[src/rtl/dual_issue_scheduler_pkg.sv]
// Shared definitions for the dual-issue scheduler slice.
// Holds the MIPS opcode/funct encodings used by the per-slot classifier,
// the scheduler FSM state type, and a small opcode helper.
// Optional feature macro used elsewhere in this slice: SCHED_PERF_EN.
package dual_issue_scheduler_pkg;

  // Primary opcodes (instr[31:26])
  localparam logic [5:0] OP_RTYPE = 6'h00;
  localparam logic [5:0] OP_J     = 6'h02;
  localparam logic [5:0] OP_JAL   = 6'h03;
  localparam logic [5:0] OP_BEQ   = 6'h04;
  localparam logic [5:0] OP_BNE   = 6'h05;
  localparam logic [5:0] OP_BLEZ  = 6'h06;
  localparam logic [5:0] OP_BGTZ  = 6'h07;
  localparam logic [5:0] OP_LW    = 6'h23;
  localparam logic [5:0] OP_SW    = 6'h2B;

  // R-type funct codes (instr[5:0])
  localparam logic [5:0] FN_JR    = 6'h08;
  localparam logic [5:0] FN_JALR  = 6'h09;

  typedef enum logic {
    ST_PAIR   = 1'b0,
    ST_SPLIT1 = 1'b1
  } sched_state_e;

  // Immediate ALU group (addi .. lui) occupies opcodes 0x08-0x0F.
  function automatic logic is_imm_alu(input logic [5:0] op);
    return (op[5:3] == 3'b001);
  endfunction

endpackage

[src/rtl/dual_issue_scheduler_if.sv]
// Bundle between the IF/ID stage and the dual-issue scheduler.
// Signals:
//   instrd, instrd2  slot0 / slot1 instruction words (32'b0 = bubble)
//   ex_memread       instruction in EX is a load
//   ex_rt            destination register of that load
//   flush            redirect/kill, cancels the pair held in IF/ID
//   issue0, issue1   slot enters ID/EX this cycle
//   stalld, stallf   hold IF/ID, hold PC
//   split_active     scheduler is in the second half of a split pair
//   perf_dual/perf_split/perf_stall  present only with SCHED_PERF_EN
// Modports: master = pipeline side, slave = scheduler.
interface dual_issue_scheduler_if #(
  parameter int RA_W  = 5,
  parameter int CNT_W = 32
);

  logic [31:0]     instrd;
  logic [31:0]     instrd2;
  logic            ex_memread;
  logic [RA_W-1:0] ex_rt;
  logic            flush;
  logic            issue0;
  logic            issue1;
  logic            stalld;
  logic            stallf;
  logic            split_active;

`ifdef SCHED_PERF_EN
  logic [CNT_W-1:0] perf_dual;
  logic [CNT_W-1:0] perf_split;
  logic [CNT_W-1:0] perf_stall;

  modport master (
    output instrd, instrd2, ex_memread, ex_rt, flush,
    input  issue0, issue1, stalld, stallf, split_active,
    input  perf_dual, perf_split, perf_stall
  );

  modport slave (
    input  instrd, instrd2, ex_memread, ex_rt, flush,
    output issue0, issue1, stalld, stallf, split_active,
    output perf_dual, perf_split, perf_stall
  );
`else
  // Keeps CNT_W referenced when the counters are compiled out.
  logic [CNT_W-1:0] unused_cnt_w;
  assign unused_cnt_w = '0;

  modport master (
    output instrd, instrd2, ex_memread, ex_rt, flush,
    input  issue0, issue1, stalld, stallf, split_active
  );

  modport slave (
    input  instrd, instrd2, ex_memread, ex_rt, flush,
    output issue0, issue1, stalld, stallf, split_active
  );
`endif

endinterface

[src/rtl/dual_issue_scheduler_instr_class.sv]
// instr_class: combinational classifier for one issue slot.
// Ports:
//   instr   in   32     instruction word (32'b0 = bubble)
//   dest    out  RA_W   written register, 0 when none
//   src_a   out  RA_W   first read register (rs), 0 when none
//   src_b   out  RA_W   second read register (rt), meaningful when uses_b
//   uses_b  out  1      src_b is read
//   is_mem  out  1      load or store
//   is_ctl  out  1      branch or jump
//   is_load out  1      load
//   valid   out  1      non-zero word
module instr_class
  import dual_issue_scheduler_pkg::*;
#(
  parameter int RA_W = 5
) (
  input  logic [31:0]     instr,
  output logic [RA_W-1:0] dest,
  output logic [RA_W-1:0] src_a,
  output logic [RA_W-1:0] src_b,
  output logic            uses_b,
  output logic            is_mem,
  output logic            is_ctl,
  output logic            is_load,
  output logic            valid
);

  logic [5:0] op;
  logic [5:0] funct;
  logic [4:0] rs;
  logic [4:0] rt;
  logic [4:0] rd;

  assign op    = instr[31:26];
  assign rs    = instr[25:21];
  assign rt    = instr[20:16];
  assign rd    = instr[15:11];
  assign funct = instr[5:0];
  assign valid = |instr;

  always_comb begin
    dest    = '0;
    src_a   = '0;
    src_b   = RA_W'(rt);
    uses_b  = 1'b0;
    is_mem  = 1'b0;
    is_ctl  = 1'b0;
    is_load = 1'b0;

    if (valid) begin
      src_a = RA_W'(rs);
      case (op)
        OP_RTYPE: begin
          uses_b = 1'b1;
          if ((funct == FN_JR) || (funct == FN_JALR)) begin
            is_ctl = 1'b1;
          end else begin
            dest = RA_W'(rd);
          end
        end
        OP_LW: begin
          dest    = RA_W'(rt);
          is_mem  = 1'b1;
          is_load = 1'b1;
        end
        OP_SW: begin
          uses_b = 1'b1;
          is_mem = 1'b1;
        end
        OP_BEQ, OP_BNE: begin
          uses_b = 1'b1;
          is_ctl = 1'b1;
        end
        OP_BLEZ, OP_BGTZ: begin
          is_ctl = 1'b1;
        end
        OP_J, OP_JAL: begin
          // Absolute jumps read no register; clearing src_a avoids false hazards.
          src_a  = '0;
          is_ctl = 1'b1;
        end
        default: begin
          if (is_imm_alu(op)) begin
            dest = RA_W'(rt);
          end
        end
      endcase
    end
  end

endmodule

[src/rtl/dual_issue_scheduler.sv]
// dual_issue_scheduler: issue controller beside the IF/ID register.
// Examines the instruction pair (slot0 = instrd, slot1 = instrd2) and per
// cycle issues both, slot0 only, slot1 only or nothing; drives the IF/ID
// stall (stalld) and PC stall (stallf). A pair that cannot issue together
// is sequenced over two cycles (PAIR -> SPLIT1 -> PAIR).
// Ports:
//   clk    in  pipeline clock, rising edge
//   rst_n  in  asynchronous active-low reset; all outputs 0 while low
//   bus    slave modport of dual_issue_scheduler_if (see that file)
// Optional feature: SCHED_PERF_EN adds saturating perf_dual, perf_split,
// perf_stall counters to the bus.
module dual_issue_scheduler
  import dual_issue_scheduler_pkg::*;
#(
  parameter int RA_W  = 5,
  parameter int CNT_W = 32
) (
  input  logic                    clk,
  input  logic                    rst_n,
  dual_issue_scheduler_if.slave   bus
);

  logic [RA_W-1:0] dest0, src_a0, src_b0;
  logic [RA_W-1:0] dest1, src_a1, src_b1;
  logic            uses_b0, is_mem0, is_ctl0, is_load0, valid0;
  logic            uses_b1, is_mem1, is_ctl1, is_load1, valid1;

  instr_class #(.RA_W(RA_W)) u_class0 (
    .instr   (bus.instrd),
    .dest    (dest0),
    .src_a   (src_a0),
    .src_b   (src_b0),
    .uses_b  (uses_b0),
    .is_mem  (is_mem0),
    .is_ctl  (is_ctl0),
    .is_load (is_load0),
    .valid   (valid0)
  );

  instr_class #(.RA_W(RA_W)) u_class1 (
    .instr   (bus.instrd2),
    .dest    (dest1),
    .src_a   (src_a1),
    .src_b   (src_b1),
    .uses_b  (uses_b1),
    .is_mem  (is_mem1),
    .is_ctl  (is_ctl1),
    .is_load (is_load1),
    .valid   (valid1)
  );

  // Load flags are not needed for pairing: the D-port check uses is_mem.
  logic unused_load;
  assign unused_load = is_load0 | is_load1 | is_ctl0;

  // ---------------------------------------------------------------- hazards
  logic both_valid;
  logic raw_hit, waw_hit, mem_hit, ctl_hit, conflict;
  logic ld_active, lu0, lu1;

  assign both_valid = valid0 & valid1;

  assign raw_hit = both_valid && (dest0 != '0) &&
                   ((src_a1 == dest0) || (uses_b1 && (src_b1 == dest0)));
  assign waw_hit = both_valid && (dest0 != '0) && (dest0 == dest1);
  assign mem_hit = both_valid & is_mem0 & is_mem1;
  assign ctl_hit = both_valid & is_ctl1;
  assign conflict = raw_hit | waw_hit | mem_hit | ctl_hit;

  assign ld_active = bus.ex_memread && (bus.ex_rt != '0);
  assign lu0 = ld_active && valid0 &&
               ((src_a0 == bus.ex_rt) || (uses_b0 && (src_b0 == bus.ex_rt)));
  assign lu1 = ld_active && valid1 &&
               ((src_a1 == bus.ex_rt) || (uses_b1 && (src_b1 == bus.ex_rt)));

  // ---------------------------------------------------------------- FSM
  sched_state_e state, state_n;
  logic issue0, issue1, stall, lu_stall;

  always_ff @(posedge clk or negedge rst_n) begin
    if (!rst_n) begin
      state <= ST_PAIR;
    end else begin
      state <= state_n;
    end
  end

  always_comb begin
    state_n  = state;
    issue0   = 1'b0;
    issue1   = 1'b0;
    stall    = 1'b0;
    lu_stall = 1'b0;

    if (!rst_n) begin
      state_n = ST_PAIR;
    end else if (bus.flush) begin
      state_n = ST_PAIR;
    end else begin
      case (state)
        ST_PAIR: begin
          if (lu0 || lu1) begin
            stall    = 1'b1;
            lu_stall = 1'b1;
          end else if (conflict) begin
            issue0  = 1'b1;
            stall   = 1'b1;
            state_n = ST_SPLIT1;
          end else begin
            issue0 = valid0;
            issue1 = valid1;
          end
        end
        ST_SPLIT1: begin
          if (lu1) begin
            stall    = 1'b1;
            lu_stall = 1'b1;
          end else begin
            issue1  = 1'b1;
            state_n = ST_PAIR;
          end
        end
        default: begin
          state_n = ST_PAIR;
        end
      endcase
    end
  end

  assign bus.issue0       = issue0;
  assign bus.issue1       = issue1;
  assign bus.stalld       = stall;
  assign bus.stallf       = stall;
  assign bus.split_active = rst_n && (state == ST_SPLIT1);

  // ---------------------------------------------------------------- counters
`ifdef SCHED_PERF_EN
  logic [CNT_W-1:0] cnt_dual, cnt_split, cnt_stall;
  logic             ev_split;

  assign ev_split = (state == ST_PAIR) && (state_n == ST_SPLIT1);

  always_ff @(posedge clk or negedge rst_n) begin
    if (!rst_n) begin
      cnt_dual  <= '0;
      cnt_split <= '0;
      cnt_stall <= '0;
    end else begin
      if (issue0 && issue1 && (cnt_dual != '1)) begin
        cnt_dual <= cnt_dual + CNT_W'(1);
      end
      if (ev_split && (cnt_split != '1)) begin
        cnt_split <= cnt_split + CNT_W'(1);
      end
      if (lu_stall && (cnt_stall != '1)) begin
        cnt_stall <= cnt_stall + CNT_W'(1);
      end
    end
  end

  assign bus.perf_dual  = cnt_dual;
  assign bus.perf_split = cnt_split;
  assign bus.perf_stall = cnt_stall;
`else
  // Keeps CNT_W referenced when the counters are compiled out.
  logic [CNT_W-1:0] unused_cnt_w;
  assign unused_cnt_w = '0;
`endif

endmodule

[src/flat_wrapper.sv]
// flat-port wrapper written by rule: the top's interface ports become plain ports
module dual_issue_scheduler_flat import dual_issue_scheduler_pkg::*;
#(
  parameter int RA_W  = 5,
  parameter int CNT_W = 32
)
  (clk, rst_n, bus_instrd, bus_instrd2, bus_ex_memread, bus_ex_rt, bus_flush, bus_issue0, bus_issue1, bus_stalld, bus_stallf, bus_split_active);
  dual_issue_scheduler_if #(.RA_W(RA_W), .CNT_W(CNT_W)) bus_i ();
  input  logic clk;
  input  logic rst_n;
  input wire logic [$bits(bus_i.instrd)-1:0] bus_instrd;
  input wire logic [$bits(bus_i.instrd2)-1:0] bus_instrd2;
  input wire logic [$bits(bus_i.ex_memread)-1:0] bus_ex_memread;
  input wire logic [$bits(bus_i.ex_rt)-1:0] bus_ex_rt;
  input wire logic [$bits(bus_i.flush)-1:0] bus_flush;
  output wire logic [$bits(bus_i.issue0)-1:0] bus_issue0;
  output wire logic [$bits(bus_i.issue1)-1:0] bus_issue1;
  output wire logic [$bits(bus_i.stalld)-1:0] bus_stalld;
  output wire logic [$bits(bus_i.stallf)-1:0] bus_stallf;
  output wire logic [$bits(bus_i.split_active)-1:0] bus_split_active;
  assign bus_i.instrd = bus_instrd;
  assign bus_i.instrd2 = bus_instrd2;
  assign bus_i.ex_memread = bus_ex_memread;
  assign bus_i.ex_rt = bus_ex_rt;
  assign bus_i.flush = bus_flush;
  assign bus_issue0 = bus_i.issue0;
  assign bus_issue1 = bus_i.issue1;
  assign bus_stalld = bus_i.stalld;
  assign bus_stallf = bus_i.stallf;
  assign bus_split_active = bus_i.split_active;
  dual_issue_scheduler #(.RA_W(RA_W), .CNT_W(CNT_W)) u_core (.clk(clk), .rst_n(rst_n), .bus(bus_i));
endmodule
[config.mk]
export PLATFORM = ihp-sg13g2
export DESIGN_NAME = dual_issue_scheduler_flat
export DESIGN_NICKNAME = d
export VERILOG_FILES = /design/src/rtl/dual_issue_scheduler_pkg.sv /design/src/rtl/dual_issue_scheduler_if.sv /design/src/rtl/dual_issue_scheduler_instr_class.sv /design/src/rtl/dual_issue_scheduler.sv /design/src/flat_wrapper.sv
export SDC_FILE = /design/constraint.sdc
export NUM_CORES = 1
export LEC_CHECK = 0
export BUFFER_PORTS_ARGS = -buffer_cell sg13g2_buf_2
export CAP_MARGIN = 30
export CORE_MARGIN = 20
export CORE_UTILIZATION = 25
export CTS_CLUSTER_DIAMETER = 80
export CTS_CLUSTER_SIZE = 4
export DETAILED_ROUTE_END_ITERATION = 6
export PLACE_DENSITY_LB_ADDON = 0.05
export SLEW_MARGIN = 40
export SYNTH_ARGS = -nofsm -noshare
export SYNTH_HDL_FRONTEND = slang
export SYNTH_SLANG_ARGS = --single-unit
[constraint.sdc]
create_clock -name clk -period 3.6 [get_ports clk]
set_input_delay 0.36 -clock clk [delete_from_list [all_inputs] [get_ports clk]]
set_output_delay 0.36 -clock clk [all_outputs]
set_load 0.01 [all_outputs]
==> results of run 1 <==
## through the flow
stage	hold WS, ns	worst slack (ns)
global route	0.3259	0.9777
finish	0.2940	1.178
floorplan	0.2714	1.519
global placement	0.2951	1.151
CTS	0.3001	1.143
detailed placement	0.2998	1.144
## metal layers
metal	track usage, %	up-vias
Metal3	9.327	12
Metal5	0	-
Metal1	-	903
Metal4	0	0
Metal2	13.53	734
## critical path, stage by stage
cell	delay (ns)
sg13g2_buf_2	0.06
sg13g2_nor4_2	0.18
sg13g2_nand2_2	0.15
sg13g2_a221oi_1	0.45
sg13g2_xnor2_1	0.14
sg13g2_a22oi_1	0.09
sg13g2_or2_1	0.09
sg13g2_a22oi_1	0.08
sg13g2_a221oi_1	0.23
sg13g2_a21oi_1	0.13
sg13g2_buf_2	0.11
## kinds of logic after synthesis
group	count (synthesis)	share of synthesized area, %
compound gates	47	22.61
xor+xnor	27	17.84
flops	1	2.230
buf+inv	21	6.773
simple gates	112	50.55
## placed cells by master (no fill, tap or decap), drive strengths merged
cell type and count:
nor3 9, a22oi 14, nor2 15, or3 1
nand3b 3, a221oi 7, dfrbpq 1, o21ai 15
nor4 15, and3 10, or4 2, nand4 7
nor2b 12, a21o 2, nand3 10, buf 78
xor2 5, and2 9, inv 13, a21oi 9
xnor2 22, or2 4, nand2b 3, nand2 12
## Yosys cell counts
master	n	share of area [%]
sg13g2_xnor2_1	22	15
sg13g2_o21ai_1	15	6.2
sg13g2_a22oi_1	14	6.9
sg13g2_nor2_1	14	4.6
sg13g2_inv_1	13	3.2
sg13g2_nor4_1	13	6.4
sg13g2_nor2b_1	12	5.0
sg13g2_nand2_1	11	3.6
sg13g2_and3_1	10	5.8
sg13g2_nand3_1	10	4.1
sg13g2_a21oi_1	9	3.7
sg13g2_and2_1	9	3.7
sg13g2_nor3_1	8	3.3
sg13g2_a221oi_1	7	4.6
sg13g2_nand4_1	7	3.5
sg13g2_buf_1	5	1.7
sg13g2_xor2_1	5	3.3
sg13g2_or2_1	4	1.7
sg13g2_nand3b_1	3	1.7
sg13g2_a21o_1	2	1.2
sg13g2_buf_2	2	0.83
sg13g2_nand2b_1	2	0.83
sg13g2_nor4_2	2	2.0
sg13g2_or4_1	2	1.3
sg13g2_buf_8	1	1.1
sg13g2_dfrbpq_1	1	2.2
sg13g2_nand2_2	1	0.50
sg13g2_nand2b_2	1	0.66
sg13g2_nor2_2	1	0.50
sg13g2_nor3_2	1	0.74
sg13g2_or3_1	1	0.58
## area by class of cell
cell class | instances | area share [%]
Multi-Input combinational cell | 186 | 70.78
Timing Repair Buffer | 78 | 24.98
Inverter | 13 | 2.505
Sequential cell | 1 | 1.734
## power by group through the flow
stage | clock network (uW) | registers, uW | logic [uW]
5_1_grt | 0 | 16.6 | 109
4_1_cts | 0 | 16.6 | 99.4
3_3_place_gp | 0 | 16.5 | 99.4
3_5_place_dp | 0 | 16.6 | 99.2
2_1_floorplan | 0 | 16.4 | 51.1
## how the worst max path moves through the flow
stage,startpoint,to
floorplan,bus_instrd[2],bus_stallf
global placement,bus_instrd[2],bus_issue1
detailed placement,bus_instrd[2],bus_stallf
CTS,bus_instrd[2],bus_stallf
global route,bus_instrd[2],bus_stallf
finish,bus_instrd[2],bus_stallf
==> out/summary.log, run 1 <==
[run_status] status completed
[timing] setup violation total in the final timing report 0
[synth] synthesized instance count 208
[placement] RD Place Congestion 0.5615
[layout] register name with the most flops u_core.state
[drt] count of TritonRoute iterations in the first routing pass 4
[floorplanning] Floorplan Core Area 8448 um2
[layout] Antenna Diode Count 0
[worst_setup_path] worst setup path class primary input to output pin
[synth] total number of yosys warnings 1
[worst_setup_path] worst reg2reg endpoint u_core.state
[timing] worst slew margin relative to its limit 80.34%
[drt] wire length on Metal3 3573 um
[timing] Max Clk Rate 412.9 MHz
[timing] number of max-fanout violations in the final report 0
[placement] number of instances in the placed design 278
[drt] post-route antenna net violation count 0
[min_path] Cells on Worst Hold Path 2
[synth] Post-Synthesis Mean Instance Area 10.56 um2
[floorplanning] number of rows in the core area 24
[drt] sum of routed wire length over all layers 7504 um
[global_route] first-pass GRT wire length 11,370 um
[worst_setup_path] Critical Path AT 2.06 ns
[timing] Min Clock Period, post-route 2.422 ns
[layout] register cell area after layout 48.99 um2
[drt] detailed-routed wire length on Metal4 39 um
[layout] Layout area overhead 28.57%
[pwr] Net Sw Frac 43.92%
[worst_setup_path] Worst Path Required 3.24 ns
[layout] share of the core filled with cells in the final layout 33.44%
[layout] share of layout cells above drive strength 1 29.86%
[pwr] sequential power share 14.3%
[synth] netlist area before placement 2197 um2
[timing] worst clock skew 0 ns
[pwr] power density of the placed cells 40.97 nW/um2
[layout] combined area of the multi-input logic cells 1999 um2
[drt] top layer in use Metal4
[synth] Yosys cell types 31
[floorplanning] effective utilization at floorplan 26.01%
[global_route] total global routing overflow 0
[pwr] sequential-cell power consumption 16.5 uW
[drt] Vias 1,649
[layout] Design Area, Final 2825 um2
[pwr] Logic pwr share 85.5%
[global_route] vias in the first global route 1,766
[placement] placement-stage cell area 2825 um2
[floorplanning] tap cell count 0
[global_route] Global Route Usage Sum 5.585%
[timing] Fin Setup TNS 0 ns
[synth] Synthesized Nets 281
[pwr] P_comb 98.9 uW
[timing] final clock period utilization by the worst path 67.28%
[layout] Regs by FF count u_core.state x1
[placement] count of input and output buffers 77
[min_path] capture endpoint of the worst hold path u_core.state
[pwr] peak supply drop 0.0003471 V
[clock_network] number of gates resized after cts 0
[job] max-cap violation count 0
[clock_network] number of buffers inserted to repair setup after CTS 0
[clock_network] clock-pin slew reported for the worst setup and hold paths after clock tree synthesis 0 ns
[pwr] leakage power 0.3563 uW
[worst_setup_path] Reg-to-Reg Start u_core.state
[pwr] group drawing the most power combinational cells
[synth] Seq cells post-synth 1
[pwr] P_int 64.56 uW
[drt] detailed-route wire length per cell 26.99 um
[drt] post-route Metal2 wirelength 3890 um
[layout] final non-filler cell total 278
[floorplanning] Top Ports 78
[worst_setup_path] nature of the critical path endpoint output pin
[timing] Hold Fails Final Rpt 0
[pwr] Switch Pwr 50.83 uW
[pwr] total power of the final layout 115.7 uW
[global_route] largest net degree at the start of global routing 9
[worst_setup_path] maximum net fanout on the critical path 6
[layout] Filler Cells Inserted 609
[timing] unrepaired setup endpoints after global routing false
[min_path] beginning of the worst hold path u_core.state
[layout] max FFs per register 1
[drt] per-cell via count in the routed design 5.932
[floorplanning] chip width 133.8 um
[min_path] Tightest Hold Check Type flip-flop to flip-flop
[clock_network] clock latency of the later-clocked register in the worst-skew pair 0 ns
[layout] net count of the finished layout 353
[clock_network] hold-fix buffers at CTS 0
[global_route] antenna violations before repair 0
[timing] Least-Margin Pin Slew 0.4930 ns
[worst_setup_path] Critical Path Start Type primary input
[drt] Iter 0 DRT Violations 60
[synth] sequential-to-total area share from yosys stat 2.230%
[floorplanning] Die Footprint 17,890 um2
[placement] post-detail-place hpwl 6585 um
[timing] max-slew violations 0
[worst_setup_path] R2R depth 5
[drt] remaining design rule violation count 0
[floorplanning] Die Span Y 133.8 um
[worst_setup_path] r2r setup slk 2.93 ns
(Power assumes the default switching activity.)
==> run 2: changes to the inputs <==
Clock period 3.6 ns to 2.2 ns, I/O delays scaled along.
==> run 2 against run 1 <==
Net effect: worst setup slack got worse by 1.0 ns; core utilization increased by 1.7 points; power increased by 69%; clock skew unchanged; cell count increased by 5.4%; critical path depth increased by 2; largest cell class unchanged.
==> out/summary.log, run 2 (same netlist as run 1, synthesis figures left out) <==
[run_status] status completed
[worst_setup_path] slowest stage cell on the critical path sg13g2_a221oi_1
[layout] Antenna Diode Count 0
[floorplanning] effective utilization at floorplan 26.01%
[placement] RD Place Congestion 0.5599
[layout] max FFs per register 1
[floorplanning] number of rows in the core area 24
[drt] sum of routed wire length over all layers 7605 um
[placement] count of input and output buffers 77
[timing] unrepaired setup endpoints after global routing false
[layout] share of the core filled with cells in the final layout 35.09%
[global_route] antenna violations before repair 0
[timing] final clock period utilization by the worst path 92.79%
[pwr] Logic pwr share 86.0%
[timing] Min Clock Period, post-route 2.041 ns
[timing] Fin Setup TNS 0 ns
[global_route] Global Route Usage Sum 5.758%
[worst_setup_path] worst setup path class primary input to output pin
[drt] count of TritonRoute iterations in the first routing pass 4
[placement] placement-stage cell area 2890 um2
[timing] setup violation total in the final timing report 0
[clock_network] clock latency of the later-clocked register in the worst-skew pair 0 ns
[layout] register name with the most flops u_core.state
[timing] max-slew violations 0
[layout] most used cells in the layout excluding fill and tap cells sg13g2_buf_2, sg13g2_xnor2_1, sg13g2_o21ai_1, sg13g2_a22oi_1
[layout] Design Area, Final 2965 um2
[worst_setup_path] nature of the critical path endpoint output pin
[timing] Hold Fails Final Rpt 0
[pwr] leakage power 0.3482 uW
[worst_setup_path] maximum net fanout on the critical path 4
[drt] detailed-route wire length per cell 25.96 um
[pwr] P_int 110.1 uW
[drt] post-route antenna net violation count 0
[layout] register cell area after layout 48.99 um2
[global_route] first-pass GRT wire length 11,810 um
[global_route] vias in the first global route 1,853
[floorplanning] Top Ports 78
[pwr] sequential power share 13.9%
[timing] Max Clk Rate 489.9 MHz
[layout] combined area of the multi-input logic cells 2007 um2
[pwr] total power of the final layout 195.4 uW
[floorplanning] Die Span Y 133.8 um
[timing] worst slew margin relative to its limit 88.89%
[layout] most common library cell in the layout ignoring fill and taps sg13g2_buf_2
[worst_setup_path] series of cell instances along the critical path buf_2 > nor4_2 > nand2_2 > buf_1 > a221oi_1 > buf_1 > xnor2_1 > nor4_1 > nand3_1 > o21ai_1 > a221oi_1 > a21oi_1 > buf_2
[job] max-cap violation count 0
[drt] per-cell via count in the routed design 5.782
[worst_setup_path] Critical Path Start Type primary input
[placement] Setup Slack @ Placement 0.06357 ns
[floorplanning] tap cell count 0
[timing] Least-Margin Pin Slew 0.2787 ns
[floorplanning] Floorplan Core Area 8448 um2
[pwr] Switch Pwr 85.01 uW
[drt] Vias 1,694
[clock_network] clock-pin slew reported for the worst setup and hold paths after clock tree synthesis 0 ns
[worst_setup_path] stage delay of the slowest cell on the critical path 0.28 ns
[pwr] peak supply drop 0.0005637 V
[layout] net count of the finished layout 368
[global_route] total global routing overflow 0
[pwr] sequential-cell power consumption 27.1 uW
[drt] Iter 0 DRT Violations 60
[layout] share of layout cells above drive strength 1 30.72%
[worst_setup_path] Worst Path Required 1.98 ns
[timing] worst clock skew 0 ns
[pwr] group drawing the most power combinational cells
[drt] remaining design rule violation count 0
[global_route] largest net degree at the start of global routing 9
[layout] Filler Cells Inserted 614
[pwr] power density of the placed cells 65.92 nW/um2
[pwr] P_comb 168 uW
[floorplanning] chip width 133.8 um
[pwr] Net Sw Frac 43.50%
[timing] number of max-fanout violations in the final report 0
[min_path] Tightest Hold Check Type flip-flop to flip-flop
[timing] post-route worst setup slack 0.1587 ns
[layout] Regs by FF count u_core.state x1
[worst_setup_path] Critical Path AT 1.82 ns
[floorplanning] Die Footprint 17,890 um2
[placement] post-detail-place hpwl 6714 um
[layout] Layout area overhead 34.93%
run 2: power by group through the flow:
stage                     clock [uW]  combinational (uW)  sequential (uW)
after floorplan                    0                83.6             26.9
after global placement             0                 165             27.1
after detailed placement           0                 164             27.2
after CTS                          0                 165             27.2
after global routing               0                 188             27.2
run 2: path summary, 6_finish.rpt:
path / cells after the start / slack [ns] / from / to
setup / recovery: 13 / 0.16 / bus_instrd[2] / bus_stalld
hold / removal: 2 / 0.30 / u_core.state / u_core.state
setup reg to reg: 5 / 1.51 / u_core.state / u_core.state
hold reg to reg: 2 / 0.30 / u_core.state / u_core.state
max in group asynchronous: 1 / 1.79 / rst_n / u_core.state
min in group asynchronous: 1 / 0.39 / rst_n / u_core.state
run 2: critical path: cells and delay by family:
| family | cells | cell delay, ns |
|---|---|---|
| XOR/XNOR | 1 | 0.12 |
| buffers and inverters | 4 | 0.46 |
| AND/OR/NAND/NOR | 4 | 0.39 |
| AO/OA/AOI/OAI | 4 | 0.63 |
run 2: area by class of cell:
cell class | instances | share of cell area [%]
Sequential cell | 1 | 1.652
Multi-Input combinational cell | 186 | 67.69
Timing Repair Buffer | 93 | 28.27
Inverter | 13 | 2.387
run 2: repair_timing:
action	in CTS	in global routing
hold endpoints to repair	0	0
setup endpoints to repair	0	3
resized for setup	0	3
setup buffers	0	6
hold buffers	0	0
run 2: layer usage:
| layer | routed length, um | GRT usage (%) |
|---|---|---|
| Metal3 | 3522 | 9.327 |
| Metal2 | 3997 | 14.34 |
| Metal4 | 85 | 0 |
| Metal5 | 0 | 0 |
run 2: through the flow:
| step | std cells | hold WS (ns) |
|---|---|---|
| 6_report | 293 | 0.2986 |
| 3_5_place_dp | 287 | 0.3022 |
| 2_1_floorplan | 208 | 0.2714 |
| 3_3_place_gp | 287 | 0.2947 |
| 5_1_grt | 293 | 0.3280 |
| 4_1_cts | 287 | 0.3029 |
==> run 3: changes to the inputs <==
Settings changed: PLACE_DENSITY from default to 0.58, PLACE_DENSITY_LB_ADDON 0.05 to default.
==> run 3 against run 2 <==
Net effect: power shrank 0.72%; critical path depth is the same; die area is the same; via count grew 2.4%; cell count shrank 1.0%; worst setup slack gained 0.020 ns; combinational power is essentially flat; wire length shrank 2.7%; register-to-register slack is essentially flat; sequential cell count is the same; first-iteration DRC count grew 10%; critical endpoint unchanged; largest cell class unchanged; highest routed layer unchanged.
==> out/summary.log, run 3 (same netlist as run 1, synthesis figures left out) <==
[global_route] vias in the first global route 1,791
[timing] number of max-fanout violations in the final report 0
[timing] worst clock skew 0 ns
[floorplanning] effective utilization at floorplan 26.01%
[timing] final clock period utilization by the worst path 91.86%
[global_route] fraction of Metal3 tracks used by global routing 9.107%
[worst_setup_path] nature of the critical path endpoint output pin
[timing] Fin Setup TNS 0 ns
[layout] net count of the finished layout 365
[pwr] sequential-cell power consumption 27.1 uW
[drt] per-cell via count in the routed design 5.979
[worst_setup_path] Critical Path AT 1.80 ns
[floorplanning] Floorplan Core Area 8448 um2
[pwr] Net Sw Frac 43.65%
[drt] remaining design rule violation count 0
[min_path] Tightest Hold Check Type flip-flop to flip-flop
[placement] post-detail-place hpwl 6498 um
[timing] worst slew margin relative to its limit 89.13%
[clock_network] clock latency of the later-clocked register in the worst-skew pair 0 ns
[layout] Regs by FF count u_core.state x1
[floorplanning] Die Footprint 17,890 um2
[layout] share of layout cells above drive strength 1 30.34%
[pwr] leakage power 0.3512 uW
[pwr] sequential power share 14.0%
[job] max-cap violation count 0
[pwr] group drawing the most power combinational cells
[global_route] first-pass GRT wire length 11,140 um
[drt] detailed-route wire length per cell 25.51 um
[layout] max FFs per register 1
[timing] Least-Margin Pin Slew 0.2726 ns
[global_route] largest net degree at the start of global routing 9
[global_route] global-route Metal2 utilization 12.64%
[floorplanning] number of rows in the core area 24
[worst_setup_path] Critical Path Start Type primary input
[clock_network] hold-fix buffers at CTS 0
[layout] Layout area overhead 33.61%
[layout] register cell area after layout 48.99 um2
[pwr] peak supply drop 0.0003851 V
[floorplanning] chip width 133.8 um
[drt] Iter 0 DRT Violations 66
[pwr] P_comb 167 uW
[worst_setup_path] maximum net fanout on the critical path 5
[pwr] Logic pwr share 85.9%
[pwr] P_int 109.0 uW
[drt] sum of routed wire length over all layers 7399 um
[timing] max-slew violations 0
[timing] unrepaired setup endpoints after global routing false
[floorplanning] Top Ports 78
[global_route] antenna violations before repair 0
[global_route] global routing usage on Metal4 0%
[pwr] power density of the placed cells 66.09 nW/um2
[placement] count of input and output buffers 77
[drt] Vias 1,734
[timing] Hold Fails Final Rpt 0
[floorplanning] Die Span Y 133.8 um
[worst_setup_path] Worst Path Required 1.98 ns
[layout] combined area of the multi-input logic cells 1999 um2
[timing] Max Clk Rate 494.8 MHz
[layout] register name with the most flops u_core.state
[global_route] layer with the highest usage Metal2
[timing] worst hold margin 0.2973 ns
[layout] Antenna Diode Count 0
[timing] setup violation total in the final timing report 0
[layout] Filler Cells Inserted 602
[pwr] Switch Pwr 84.69 uW
[timing] Min Clock Period, post-route 2.021 ns
[layout] most used cells in the layout excluding fill and tap cells sg13g2_buf_2, sg13g2_xnor2_1, sg13g2_o21ai_1, sg13g2_nor2_1, sg13g2_a22oi_1
[placement] RD Place Congestion 0.5534
[worst_setup_path] worst setup path class primary input to output pin
[drt] post-route antenna net violation count 0
[drt] count of TritonRoute iterations in the first routing pass 4
[clock_network] clock-pin slew reported for the worst setup and hold paths after clock tree synthesis 0 ns
[global_route] Global Route Usage Sum 5.332%
[global_route] total global routing overflow 0
[run_status] status completed
[floorplanning] tap cell count 0
[layout] most common library cell in the layout ignoring fill and taps sg13g2_buf_2
-- run 3: cell types whose count changed in the layout (fill, tap and decap cells not counted), sizes merged --
cell / delta
buf: -3
-- run 3: power by group through the flow --
stage / combinational (uW) / clock, uW / sequential (uW)
after global routing: 183 / 0 / 27.2
after floorplan: 83.6 / 0 / 26.9
after global placement: 160 / 0 / 27.1
after CTS: 163 / 0 / 27.1
after detailed placement: 163 / 0 / 27.1
-- run 3: final cells by class --
| class | instances | area share, % |
|---|---|---|
| inverters | 13 | 2.410 |
| multi-input cells | 186 | 68.11 |
| flip-flops and latches | 1 | 1.669 |
| repair buffers | 90 | 27.81 |
-- run 3: timing repair --
action	in CTS	in global routing
setup buffers	0	7
endpoints found under the setup margin	0	3
resized for setup	0	0
-- run 3: path summary, 6_finish.rpt --
check / startpoint / to / slack [ns] / cells past startpoint
max: bus_instrd[30] / bus_stalld / 0.18 / 13
min: u_core.state / u_core.state / 0.30 / 2
max reg2reg: u_core.state / u_core.state / 1.51 / 5
min reg2reg: u_core.state / u_core.state / 0.30 / 2
max in group asynchronous: rst_n / u_core.state / 1.79 / 1
min in group asynchronous: rst_n / u_core.state / 0.39 / 1
-- run 3: layer usage --
metal | vias up | share of wire (%) | routed length [um]
Metal1 | 925 | - | -
Metal2 | 784 | 51 | 3798
Metal3 | 25 | 47 | 3494
Metal4 | 0 | 1.4 | 105
Metal5 | - | 0 | 0
-- run 3: critical path: stages --
cell and delay, ns:
sg13g2_buf_2 0.08, sg13g2_nor4_2 0.21, sg13g2_buf_1 0.15, sg13g2_and3_1 0.14
sg13g2_a221oi_1 0.10, sg13g2_buf_8 0.11, sg13g2_xnor2_1 0.09, sg13g2_nor4_1 0.16
sg13g2_nand3_1 0.10, sg13g2_o21ai_1 0.06, sg13g2_a221oi_1 0.15, sg13g2_a21oi_1 0.12
sg13g2_buf_2 0.11
-- run 3: per-stage QoR --
step                worst slack [ns]  instance area (um2)  std cells  total power, uW  util [%]
floorplan                     0.3992                 2197        208            110.5         -
global placement             0.08984                 2861        283            186.9     33.87
detailed placement           0.05746                 2861        283            189.7     33.87
CTS                          0.05418                 2861        283            190.1     33.87
global route                 0.01020                 2936        290            209.8     34.75
finish                        0.1791                 2936        290            194.0     34.75
